<file path="src/rtl/ksa_param.sv">
// RC4 key-scheduling engine: optional identity fill, then the KSA swap loop over a
// single-port synchronous-read S-memory of 2**ADDR_W entries.
module ksa_param #(
  parameter int unsigned KEY_BYTES = 3,
  parameter int unsigned ADDR_W    = 8,
  parameter bit          DO_INIT   = 1'b1
) (
  input  logic                   clk,
  input  logic                   rst,
  input  logic                   en,
  output logic                   rdy,
  output logic                   done,
  input  logic [8*KEY_BYTES-1:0] key,
  output logic [ADDR_W-1:0]      addr,
  input  logic [ADDR_W-1:0]      rddata,
  output logic [ADDR_W-1:0]      wrdata,
  output logic                   wren
);

  localparam int unsigned KW = (KEY_BYTES > 1) ? $clog2(KEY_BYTES) : 1;

  typedef enum logic [2:0] {
    StIdle,
    StFill,
    StRdI,
    StRdJ,
    StWrI,
    StWrJ,
    StFin
  } state_e;

  state_e                 state_q, state_d;
  logic [ADDR_W-1:0]      i_q, i_d;
  logic [ADDR_W-1:0]      j_q, j_d;
  logic [ADDR_W-1:0]      si_q, si_d;
  logic [KW-1:0]          kidx_q, kidx_d;
  logic [8*KEY_BYTES-1:0] key_q, key_d;

  logic [ADDR_W-1:0] kbyte;
  logic [ADDR_W-1:0] jn;
  logic              start;

  // Key byte 0 is the most significant byte; truncate or zero-extend to ADDR_W.
  always_comb begin
    kbyte = '0;
    for (int unsigned b = 0; b < KEY_BYTES; b++) begin
      if (kidx_q == KW'(b)) begin
        kbyte = ADDR_W'(key_q[8*(KEY_BYTES-1-b) +: 8]);
      end
    end
  end

  assign jn = j_q + rddata + kbyte;

  always_comb begin
    state_d = state_q;
    i_d     = i_q;
    j_d     = j_q;
    si_d    = si_q;
    kidx_d  = kidx_q;
    key_d   = key_q;
    rdy     = 1'b0;
    done    = 1'b0;
    addr    = '0;
    wrdata  = '0;
    wren    = 1'b0;
    start   = 1'b0;

    unique case (state_q)
      StIdle: begin
        rdy   = 1'b1;
        start = en;
      end
      StFill: begin
        addr   = i_q;
        wrdata = i_q;
        wren   = 1'b1;
        i_d    = i_q + ADDR_W'(1);
        if (i_q == {ADDR_W{1'b1}}) begin
          state_d = StRdI;
        end
      end
      StRdI: begin
        addr    = i_q;
        state_d = StRdJ;
      end
      StRdJ: begin
        addr    = jn;
        si_d    = rddata;
        j_d     = jn;
        state_d = StWrI;
      end
      StWrI: begin
        // rddata now holds S[j] from the address presented in StRdJ.
        addr    = i_q;
        wrdata  = rddata;
        wren    = 1'b1;
        state_d = StWrJ;
      end
      StWrJ: begin
        addr   = j_q;
        wrdata = si_q;
        wren   = 1'b1;
        i_d    = i_q + ADDR_W'(1);
        kidx_d = (kidx_q == KW'(KEY_BYTES - 1)) ? '0 : kidx_q + KW'(1);
        state_d = (i_q == {ADDR_W{1'b1}}) ? StFin : StRdI;
      end
      StFin: begin
        rdy     = 1'b1;
        done    = 1'b1;
        state_d = StIdle;
        start   = en;
      end
      default: state_d = StIdle;
    endcase

    if (start) begin
      key_d   = key;
      i_d     = '0;
      j_d     = '0;
      kidx_d  = '0;
      state_d = DO_INIT ? StFill : StRdI;
    end
  end

  always_ff @(posedge clk) begin
    if (rst) begin
      state_q <= StIdle;
      i_q     <= '0;
      j_q     <= '0;
      si_q    <= '0;
      kidx_q  <= '0;
      key_q   <= '0;
    end else begin
      state_q <= state_d;
      i_q     <= i_d;
      j_q     <= j_d;
      si_q    <= si_d;
      kidx_q  <= kidx_d;
      key_q   <= key_d;
    end
  end

endmodule
</file>
<file path="config.mk">
export PLATFORM = asap7
export DESIGN_NAME = ksa_param
export DESIGN_NICKNAME = d
export VERILOG_FILES = /design/src/rtl/ksa_param.sv
export SDC_FILE = /design/constraint.sdc
export NUM_CORES = 1
export LEC_CHECK = 0
export BUFFER_PORTS_ARGS = -buffer_cell BUFx2_ASAP7_75t_R
export CORE_AREA = 1.2 1.2 14.5 14.7
export CORNER = WC
export DETAILED_ROUTE_END_ITERATION = 10
export DIE_AREA = 0 0 15.7 15.9
export SETUP_SLACK_MARGIN = 40.0
export SYNTH_ARGS = -nofsm -noshare
export SYNTH_HDL_FRONTEND = slang
export SYNTH_SLANG_ARGS = --single-unit
</file>
<file path="constraint.sdc">
# times in ps, capacitances in fF
create_clock -name clk -period 970 [get_ports clk]
set_input_delay 48.5 -clock clk [delete_from_list [all_inputs] [get_ports clk]]
set_output_delay 48.5 -clock clk [all_outputs]
set_load 10 [all_outputs]
</file>
# --- Word level (Yosys, flattened, before mapping) ---
# Index checks and enable logic that the tools add are counted.
totals:
  output_inout_bits: 19
  regBits: 53
  input_bits: 35
op_classes:
  reduce_logical: 9
  n_mux: 14
  bitwise: 1
  eq_ne: 12
  n_addsub: 4
ops:
  columns: ["cell", "count"]
  rows:
  - ["case mux 8 bit (3 select lines)", 2]
  - ["two-way mux 8 bit", 3]
  - ["case mux 3 bit (6 select lines)", 1]
  - ["adder 8 bit", 2]
  - ["equality test 3 bit, second input constant", 3]
  - ["adder 8 x 1 -> 8 bit, second input constant", 1]
  - ["equality test 8 bit, second input constant", 1]
  - ["equality test 3 x 2 -> 1 bit, second input constant", 2]
  - ["two-way mux 3 bit", 2]
  - ["OR reduction 2 bit", 3]
  - ["OR reduction 3 bit", 2]
  - ["two-way mux 1 bit", 5]
  - ["!= test 2 bit, second input constant", 2]
  - ["AND reduction 2 bit", 2]
  - ["equality test 3 x 1 -> 1 bit, second input constant", 1]
  - ["logical NOT 3 bit", 1]
  - ["!= test 3 bit, second input constant", 1]
  - ["adder 2 x 1 -> 2 bit, second input constant", 1]
  - ["equality test 2 x 1 -> 1 bit, second input constant", 1]
  - ["equality test 2 bit, second input constant", 1]
  - ["logical NOT 2 bit", 1]
  - ["two-way mux 2 bit", 1]
  - ["NOT 1 bit", 1]

# --- Depth between registers and ports, before layout ---
# Gate-level depths: netlist (run 1).
logic_depth:
  word_depth: 6
  ltp_mapped: 15

# --- Least setup slack after synthesis (run 1) ---
# No wires, ideal clock.
synth_path:
  path_kind: "reg-to-output"
  from: "reg kidx_q[1]"
  to: "out addr[7]"
  path_stages_with_launch: 15
  slack_ps: 158.6
  required_ps: 921.5
  arrival_time_ps: 762.9
  path_cell_list: "DFFHQNx1 BUFx4f BUFx2 NAND2x1 OA211x2 AO21x1 FAx1 NOR2x1 FAx1 MAJx2 MAJx2 MAJx2 MAJx2 XNOR2x1 AO21x1"
synth_via:
  elab_chain_cells: 6
synth_lines:
  columns: ["item", "line", "rtl"]
  rows:
  - ["start, declared", "36", "logic [KW-1:0] kidx_q, kidx_d;"]
  - ["start signal, assigned", "139", "kidx_q <= kidx_d;"]
  - ["logical NOT 2 bit", "47", "if (kidx_q == KW'(b)) begin"]
  - ["two-way mux 8 bit (2 in series)", "47", null]
  - ["two-way mux 8 bit (*)", "47", null]
  - ["adder 8 bit (*)", "53", "assign jn = j_q + rddata + kbyte;"]
  - ["case mux 8 bit (3 select lines) (*)", "69", "unique case (state_q)"]
  - ["end, declared", "14", "output logic [ADDR_W-1:0] addr,"]
# Every way passes the cells marked *; elsewhere a longest branch is shown, timed or not.

# --- Worst setup path in the final report (run 1) ---
# Same ends and word-level chain as after synthesis.

==> impl_metrics.env, run 1 <==
export IMPL_outcome="completed"
export IMPL_worst_skew_pair_late_latency_ps=89
export IMPL_io_pins=54
export IMPL_power_leakage_nw=677
export IMPL_worst_slew_pin_transition_ps=241
export IMPL_cpPeakStageDelay_ps=120
export IMPL_worstPathCellList="BUFx6f, NAND2x1, OA211x2, AO21x1, FAx1, NOR2x1, FAx1, MAJx2, MAJx2, MAJx2, MAJx2, XNOR2x1, AO21x1, BUFx2"
export IMPL_critical_path_top_delay_family="adder cells"
export IMPL_antenna_cells=0
export IMPL_cts_htree_levels=2
export IMPL_core_rowCount=49
export IMPL_drt_m2_wl_um=430
export IMPL_async_reset_ff_share_pct=0
export IMPL_clk_pin_slew_worst_paths_ps=50
export IMPL_clk_path_buf_depth=2
export IMPL_synth_fp_nets=445
export IMPL_cts_inserted_buffers=5
export IMPL_grt_pass1_wl_um=1600
export IMPL_path_max_fanout=9
export IMPL_min_tclk_post_route_ps=902
export IMPL_synthDominantCellAreaShare_pct=31.8
export IMPL_dr_max_layer_used="M5"
export IMPL_endpoint_kind="primary output"
export IMPL_timing_critical_path_mode_cell="MAJx2"
export IMPL_netlist_top_cells_area="DFFHQNx1 32%, OA211x2 11%, NAND2x1 9.4%"
export IMPL_worstPathArrival_ps=853
export IMPL_die_width_um=15.7
export IMPL_finalNetCount=470
export IMPL_floorplan_initialDensity_pct=27.8
export IMPL_cp_start_kind="flip-flop"
export IMPL_postLayoutCoreUtil_pct=30.7
export IMPL_yosysWarnings=1
export IMPL_drt_initial_drc_count=104
export IMPL_chip_height_um=15.9
export IMPL_drt_pass1_iterations=4
export IMPL_hold_viol_final=0
export IMPL_grt_overflow_total=0
export IMPL_drt_drc_violations_left=0
export IMPL_gpl_congestion=0.563
export IMPL_route_antenna_remaining_nets=0
export IMPL_core_area_um2=175
export IMPL_via_per_inst=6.50
export IMPL_final_setup_skew_ps=7.15
export IMPL_drv_cap=0
export IMPL_grt_pass1_vias=3117
export IMPL_avg_wl_per_cell_um=1.97
export IMPL_cellPowerDensity_nw_per_um2=1990
export IMPL_max_vdd_ir_drop_v=0.000640
export IMPL_wl_m4_um=81
export IMPL_cts_tree="built"
export IMPL_largest_net_degree_at_the_start_of_global_routing=35
export IMPL_fp_dieArea_um2=250
export IMPL_m3_length_um=497
export IMPL_total_grt_usage_pct=5.04
export IMPL_setup_repair_after_global_routing_missed_its_margin="false"
export IMPL_detailroute_via_count=3421
export IMPL_tritoncts_num_sinks=53
export IMPL_areaGrowthSynthToFinish_pct=10.5
export IMPL_worstHoldPathType="primary input to flip-flop"
export IMPL_fin_crit_sh_pct=93.0
export IMPL_cts_root_buf="BUFx4"
export IMPL_cp_data_required_time_ps=922
export IMPL_ys_dominant_reg_cell="DFFHQNx1"
export IMPL_seq_area_frac_synth_pct=31.8
export IMPL_post_synth_most_frequent_cells="59 x BUFx2, 53 x DFFHQNx1, 52 x NAND2x1"
export IMPL_wl_um=1040
export IMPL_dp_final_hpwl_um=778
export IMPL_syn_area_um2=48.6
export IMPL_count_of_buffering_cells_on_the_critical_path_with_inverters_included=2
export IMPL_drive_above_1_share_pct=46.7
export IMPL_synth_avg_cell_area_um2=0.121
export IMPL_setup_viol=0
export IMPL_worst_setup_path_type="flip-flop to primary output"
export IMPL_synthDistinctLibCells=33
export IMPL_synth_largest_area_cell="DFFHQNx1"
export IMPL_maxSlewHeadroom_pct=24.7
export IMPL_place_port_buffers=53
export IMPL_max_clock_freq_mhz=1110
export IMPL_synthCells=402
export IMPL_final_max_slew_violation_count=0
export IMPL_synth_ff_latch_count=53
export IMPL_cpMaxStageDelayCell="DFFHQNx2"
export IMPL_dominant_cell_by_count_in_the_synthesized_netlist="BUFx2"
export IMPL_totalNegativeSetupSlack_ps=0
## cells by family after synthesis
family                     share of synthesized area, %
AOI/OAI and AO/OA                                  25.9
xor gates and xnor gates                           5.34
adders and majority gates                          4.71
buffers and inverters                              13.7
DFF                                                31.8
and+or+nand+nor                                    18.5
## through the flow
stage                     total power [mW]  setup slack [ps]  area [um^2]  cells  hold slack (ps)
after global placement              0.0804               163         50.9    494              104
after floorplan                     0.0785               159         48.6    402              106
after detailed placement            0.0806               152         50.9    494              105
final                                0.107              68.1         53.7    526             3.99
after CTS                            0.107              43.8         52.8    514           0.0657
after global routing                 0.110              41.1         53.7    526          0.00980
## path summary, 6_finish.rpt
path                                 from   endpoint  slack [ps]  cells after the start
worst min-delay path              key[18]  key_q[18]           4                      2
worst max-delay path            kidx_q[1]    addr[7]          68                     14
worst min register to register     i_q[6]     i_q[6]         118                      2
worst max register to register  kidx_q[1]     j_q[7]         246                     13
## timing repair
| action | CTS | global route |
|---|---|---|
| setup buffers | 0 | 4 |
| gates resized for setup | 0 | 1 |
| endpoints found under the hold margin | 12 | 8 |
| setup endpoints to repair | 0 | 3 |
| hold buffers | 12 | 8 |
## placed cells by master, fill, tap and decap left out, drive strengths merged
master and instances:
AND2 21, AND3 13, AO21 31, AO22 3, AO221 3, AO222 2
AO32 8, AOI21 2, BUF 87, CKINVDC 1, DFFHQN 53, FA 8
INV 44, MAJ 5, NAND2 53, NOR2 1, OA21 10, OA211 47
OA22 3, OAI21 4, OAI22 1, OR2 5, OR3 4, OR4 1
OR5 2, XNOR2 11, XOR2 5
## metal layers
layer / global-route usage [%] / vias to the layer above
M1: - / 1355
M4: 1.94 / 28
M6: 0 / 0
M7: 0 / -
M2: 11.6 / 1868
M5: 0.965 / 0
M3: 9.93 / 170
## state kept, by name, summed over array words and instances (netlist names)
register	count
state_q	3
kidx_q	2
j_q	8
i_q	8
key_q	24
si_q	8
## power by group
part / total (mW) / internal [mW] / switching, mW
Sequential: 0.0547 / 0.0531 / 0.00139
Combinational: 0.0250 / 0.0132 / 0.0113
Clock: 0.0274 / 0.00904 / 0.0184
Total: 0.107 / 0.0753 / 0.0311
## area by class of cell
cell class | instances | area, um^2
inverter | 42 | 1.85
sequential | 53 | 15.5
fill | 815 | 121
clock inverter | 3 | 0.510
timing repair buffer | 82 | 6.05
multi-input combinational | 243 | 26.5
clock buffer | 5 | 0.510
tap | 98 | 2.86
Power figures use the tool's default switching activity.
==> run 2, diff against run 1 <==
==> constraint.sdc (replaced) <==
# times in ps, capacitances in fF
create_clock -name clk -period 980 [get_ports clk]
set_input_delay 49 -clock clk [delete_from_list [all_inputs] [get_ports clk]]
set_output_delay 49 -clock clk [all_outputs]
set_load 10 [all_outputs]
==> run 2 against run 1 <==
Against the previous run:
- first-iteration DRC count rose by 4.8%
- worst setup slack got worse by 19 ps
- register-to-register slack got worse by 19 ps
- clock power rose by 10%
- final area fell by 1.9%
- power rose by 1.7%
==> impl_metrics.env, run 2 (synthesis gave the netlist of run 1 again) <==
export IMPL_worstPathArrival_ps=882
export IMPL_post_cts_resize_count=0
export IMPL_totalNegativeSetupSlack_ps=0
export IMPL_max_clock_freq_mhz=1070
export IMPL_dp_final_hpwl_um=777
export IMPL_cellPowerDensity_nw_per_um2=2060
export IMPL_drt_pass1_iterations=4
export IMPL_maxSlewHeadroom_pct=24.4
export IMPL_grt_pass1_wl_um=1630
export IMPL_worst_skew_pair_late_latency_ps=89
export IMPL_cts_htree_levels=2
export IMPL_gpl_congestion=0.566
export IMPL_cts_inserted_buffers=5
export IMPL_clk_path_buf_depth=2
export IMPL_layout_filler_cells=836
export IMPL_worstHoldPathType="primary input to flip-flop"
export IMPL_mostFrequentLayoutCell="BUFx2"
export IMPL_hold_viol_final=0
export IMPL_setup_repair_after_global_routing_missed_its_margin="true"
export IMPL_worstReg2RegStart="kidx_q[1]"
export IMPL_final_setup_skew_ps=6.78
export IMPL_worst_setup_path_type="flip-flop to primary output"
export IMPL_chip_height_um=15.9
export IMPL_detailroute_via_count=3480
export IMPL_worst_slew_pin_transition_ps=242
export IMPL_die_width_um=15.7
export IMPL_core_rowCount=49
export IMPL_drv_cap=0
export IMPL_io_pins=54
export IMPL_drt_drc_violations_left=0
export IMPL_path_max_fanout=10
export IMPL_via_per_inst=6.77
export IMPL_crit_start="kidx_q[1]"
export IMPL_wl_um=1040
export IMPL_outcome="completed"
export IMPL_core_area_um2=175
export IMPL_grt_pass1_vias=3134
export IMPL_max_flop_register="key_q"
export IMPL_layout_cells_most_common_list="68 x BUFx2, 53 x DFFHQNx1, 52 x NAND2x1, 47 x OA211x2, 41 x INVx1"
export IMPL_clk_pin_slew_worst_paths_ps=45
export IMPL_worst_r2r_cell_count=12
export IMPL_cp_start_kind="flip-flop"
export IMPL_total_grt_usage_pct=5.17
export IMPL_worst_r2r_setup_slack_ps=228
export IMPL_largest_net_degree_at_the_start_of_global_routing=35
export IMPL_cp_data_required_time_ps=931
export IMPL_fin_crit_sh_pct=95.0
export IMPL_grt_overflow_total=0
export IMPL_final_max_slew_violation_count=0
export IMPL_antenna_cells=0
export IMPL_min_tclk_post_route_ps=931
export IMPL_finalPower_mw=0.109
export IMPL_cts_tree="built"
export IMPL_endpoint_kind="primary output"
export IMPL_cts_root_buf="BUFx4"
export IMPL_regToRegEndpoint="j_q[7]"
export IMPL_power_leakage_nw=664
export IMPL_crit_path_end="addr[7]"
export IMPL_areaGrowthSynthToFinish_pct=8.46
export IMPL_floorplan_initialDensity_pct=27.8
export IMPL_place_port_buffers=53
export IMPL_route_antenna_remaining_nets=0
export IMPL_tritoncts_num_sinks=53
export IMPL_avg_wl_per_cell_um=2.02
export IMPL_max_vdd_ir_drop_v=0.000638
export IMPL_finalNetCount=458
export IMPL_setup_viol=0
export IMPL_drive_above_1_share_pct=45.0
export IMPL_fp_dieArea_um2=250
export IMPL_drt_initial_drc_count=109
export IMPL_largest_register_ff_count=24
## run 2: changes by cell type in the layout (fill, tap and decap cells not counted), sizes merged
cell / before / now
BUF: 87 / 78
INV: 44 / 42
CKINVDC: 1 / 0
## run 2: where the power goes
part	internal, mW	leakage (nW)	total, mW	switching [mW]
clock	0.0135	16.3	0.0302	0.0167
sequential	0.0526	141	0.0541	0.00139
combinational	0.0129	507	0.0246	0.0112
## run 2: final cells by class
cell class                      instances  area, um^2  share of cell area, %
Clock buffer                            8       0.948                   1.80
Inverter                               42        1.85                   3.51
Multi-Input combinational cell        243        26.5                   50.2
Sequential cell                        53        15.5                   29.3
Tap cell                               98        2.86                   5.42
Timing Repair Buffer                   70        5.13                   9.73
## run 2: repair_timing
action	4_1_cts	5_1_grt
pin swaps	1	2
setup buffers	2	2
hold endpoints to repair	0	9
endpoints found under the setup margin	2	3
hold buffers	0	9
## run 2: worst min path at each step
stage | from | endpoint | slack (ps) | depth (start not counted)
2_1_floorplan | key[0] | key_q[0] | 106 | 2
3_3_place_gp | key[0] | key_q[0] | 105 | 2
3_5_place_dp | key[19] | key_q[19] | 105 | 2
4_1_cts | key[0] | key_q[0] | 2 | 2
5_1_grt | key[8] | key_q[8] | 0.3 | 2
6_report | key[2] | key_q[2] | 5 | 2
## run 2: metal layers
metal / track usage (%) / vias to the layer above / wire length [um]
M5: 1.58 / 0 / 37
M7: 0 / - / 0
M2: 12.2 / 1906 / 431
M4: 1.94 / 33 / 91
M3: 9.53 / 209 / 476
M6: 0 / 0 / 0
M1: - / 1332 / -
## run 2: stage by stage
step	hold slack, ps	util [%]	instance area [um^2]	cells	setup WS [ps]
floorplan	106	-	48.6	402	168
global placement	105	29.0	50.8	493	152
detailed placement	105	29.0	50.8	493	132
CTS	1.98	29.7	51.9	503	48.5
global route	0.258	30.1	52.7	514	25.1
finish	4.66	30.1	52.7	514	49.0
## run 2: worst max-delay path: stages (launching register included)
cell	delay, ps
DFFHQNx1	136
NAND2x1	22
OA211x2	58
AO21x1	42
FAx1	124
INVx1	39
FAx1	47
MAJx2	59
MAJx2	49
MAJx2	45
MAJx2	46
XNOR2x1	34
AO21x1	34
BUFx2	55
==> run 3, diff against run 2 <==
--- a/config.mk
+++ b/config.mk
@@ -6,10 +6,11 @@
 export NUM_CORES = 1
 export LEC_CHECK = 0
 export BUFFER_PORTS_ARGS = -buffer_cell BUFx2_ASAP7_75t_R
-export CORE_AREA = 1.2 1.2 14.5 14.7
+export CORE_AREA = 2 2 15.3 15.5
 export CORNER = WC
+export CTS_BUF_LIST = BUFx16f_ASAP7_75t_R
 export DETAILED_ROUTE_END_ITERATION = 10
-export DIE_AREA = 0 0 15.7 15.9
+export DIE_AREA = 0 0 17.3 17.5
 export SETUP_SLACK_MARGIN = 40.0
 export SYNTH_ARGS = -nofsm -noshare
 export SYNTH_HDL_FRONTEND = slang
==> run 3 against run 2 <==
Against the previous run:
- worst setup slack gained 32 ps
- sequential share of layout area grew 0.13 points
- sequential power grew 1%
- die area grew 21%
- sequential cell count is the same
- maximum frequency grew 3.5%
- via count shrank 5.8%
- clock skew shrank 3.2 ps
- critical endpoint unchanged
- global-route usage shrank 0.92 points
- final area shrank 0.44%
- routed wire length grew 2.3%
==> impl_metrics.env, run 3 (synthesis gave the netlist of run 1 again) <==
export IMPL_outcome="completed"
export IMPL_seqCellArea_um2=15.5
export IMPL_drt_drc_violations_left=0
export IMPL_tritoncts_num_sinks=53
export IMPL_drt_initial_drc_count=134
export IMPL_totalNegativeSetupSlack_ps=0
export IMPL_m3_length_um=477
export IMPL_drv_cap=0
export IMPL_detailroute_via_count=3279
export IMPL_total_grt_usage_pct=4.25
export IMPL_final_cell_count_no_fill=500
export IMPL_route_antenna_remaining_nets=0
export IMPL_crit_path_end="addr[7]"
export IMPL_post_cts_resize_count=0
export IMPL_worstReg2RegStart="kidx_q[1]"
export IMPL_io_pins=54
export IMPL_dp_final_hpwl_um=818
export IMPL_layout_filler_cells=804
export IMPL_largest_net_degree_at_the_start_of_global_routing=35
export IMPL_chip_height_um=17.5
export IMPL_placed_area_um2=50.7
export IMPL_cp_start_kind="flip-flop"
export IMPL_worst_r2r_cell_count=12
export IMPL_largest_register_ff_count=24
export IMPL_layout_cells_most_common_list="56 x BUFx2, 53 x DFFHQNx1, 52 x NAND2x1, 47 x OA211x2, 42 x INVx1"
export IMPL_hold_viol_final=0
export IMPL_layout_setup_ws_ps=80.8
export IMPL_placement_setup_worst_slack_ps=149
export IMPL_cts_htree_levels=2
export IMPL_wl_um=1060
export IMPL_floorplan_initialDensity_pct=27.8
export IMPL_drive_above_1_share_pct=42.8
export IMPL_mostFrequentLayoutCell="BUFx2"
export IMPL_worstPathArrival_ps=850
export IMPL_final_setup_skew_ps=3.59
export IMPL_wl_m4_um=81
export IMPL_grt_overflow_total=0
export IMPL_worst_setup_path_type="flip-flop to primary output"
export IMPL_grt_pass1_wl_um=1650
export IMPL_place_port_buffers=53
export IMPL_core_area_um2=175
export IMPL_via_per_inst=6.56
export IMPL_finalNetCount=444
export IMPL_cts_hold_fix_buffers=0
export IMPL_core_rowCount=49
export IMPL_clk_pin_slew_worst_paths_ps=18
export IMPL_cts_root_buf="BUFx16f"
export IMPL_gpl_congestion=0.543
export IMPL_power_leakage_nw=670
export IMPL_cp_data_required_time_ps=931
export IMPL_cts_inserted_buffers=5
export IMPL_max_vdd_ir_drop_v=0.000839
export IMPL_worst_slew_pin_transition_ps=242
export IMPL_number_of_post_cts_setup_repair_buffers=0
export IMPL_clk_path_buf_depth=2
export IMPL_cellPowerDensity_nw_per_um2=2390
export IMPL_fp_dieArea_um2=303
export IMPL_areaGrowthSynthToFinish_pct=7.98
export IMPL_drt_pass1_iterations=3
export IMPL_fin_crit_sh_pct=91.8
export IMPL_cts_tree="built"
export IMPL_crit_start="kidx_q[1]"
export IMPL_die_width_um=17.3
export IMPL_regToRegEndpoint="j_q[7]"
export IMPL_endpoint_kind="primary output"
export IMPL_setup_repair_after_global_routing_missed_its_margin="false"
export IMPL_max_clock_freq_mhz=1110
export IMPL_path_max_fanout=12
export IMPL_final_area_um2=52.5
export IMPL_worst_skew_pair_late_latency_ps=58
export IMPL_drt_m2_wl_um=452
export IMPL_maxSlewHeadroom_pct=24.4
export IMPL_multi_input_comb_area_um2=26.5
export IMPL_setup_viol=0
export IMPL_worst_r2r_setup_slack_ps=219
export IMPL_numPlacedInstances=492
export IMPL_min_tclk_post_route_ps=899
export IMPL_fin_hold_ws_ps=41.9
export IMPL_avg_wl_per_cell_um=2.12
export IMPL_antenna_cells=0
export IMPL_worstHoldPathType="primary input to flip-flop"
export IMPL_final_max_slew_violation_count=0
export IMPL_grt_pass1_vias=3090
export IMPL_max_flop_register="key_q"
-- run 3: layout make-up --
class | instances | area share, %
Clock buffer | 5 | 3.05
Clock inverter | 3 | 0.305
Sequential cell | 53 | 29.4
Inverter | 42 | 3.53
Timing Repair Buffer | 56 | 7.78
Tap cell | 98 | 5.44
Multi-Input combinational cell | 243 | 50.5
-- run 3: worst min-delay path by stage --
stage	from	endpoint	cells after the start
5_1_grt	key[5]	key_q[5]	2
3_3_place_gp	key[0]	key_q[0]	2
3_5_place_dp	key[13]	key_q[13]	2
6_report	key[20]	key_q[20]	2
2_1_floorplan	key[0]	key_q[0]	2
4_1_cts	key[5]	key_q[5]	2
-- run 3: power breakdown --
| part | internal (mW) | switching [mW] | total, mW |
|---|---|---|---|
| combinational | 0.0120 | 0.0110 | 0.0235 |
| clock | 0.0281 | 0.0187 | 0.0469 |
| sequential | 0.0534 | 0.00136 | 0.0549 |
| total | 0.0936 | 0.0311 | 0.125 |
-- run 3: critical path, stage by stage, from the launching register on --
cell,delay [ps]
DFFHQNx1,133
NAND2x1,24
OA211x2,59
AO21x1,41
FAx1,125
INVx1,40
FAx1,48
MAJx2,59
MAJx2,48
MAJx2,46
MAJx2,46
XNOR2x1,34
AO21x1,32
BUFx2,55
-- run 3: per-layer routing --
layer	track usage (%)	share of wire, %	up-vias
M5	1.54	4.6	0
M7	0	0	-
M6	0	0	0
M2	9.87	43	1788
M4	1.63	7.6	33
M3	7.77	45	154
M1	-	-	1304
-- run 3: stage by stage --
stage,util [%],total power [mW]
final,30.0,0.125
after global routing,30.0,0.129
after CTS,30.0,0.126
after detailed placement,29.0,0.0797
after global placement,29.0,0.0795
after floorplan,-,0.0777
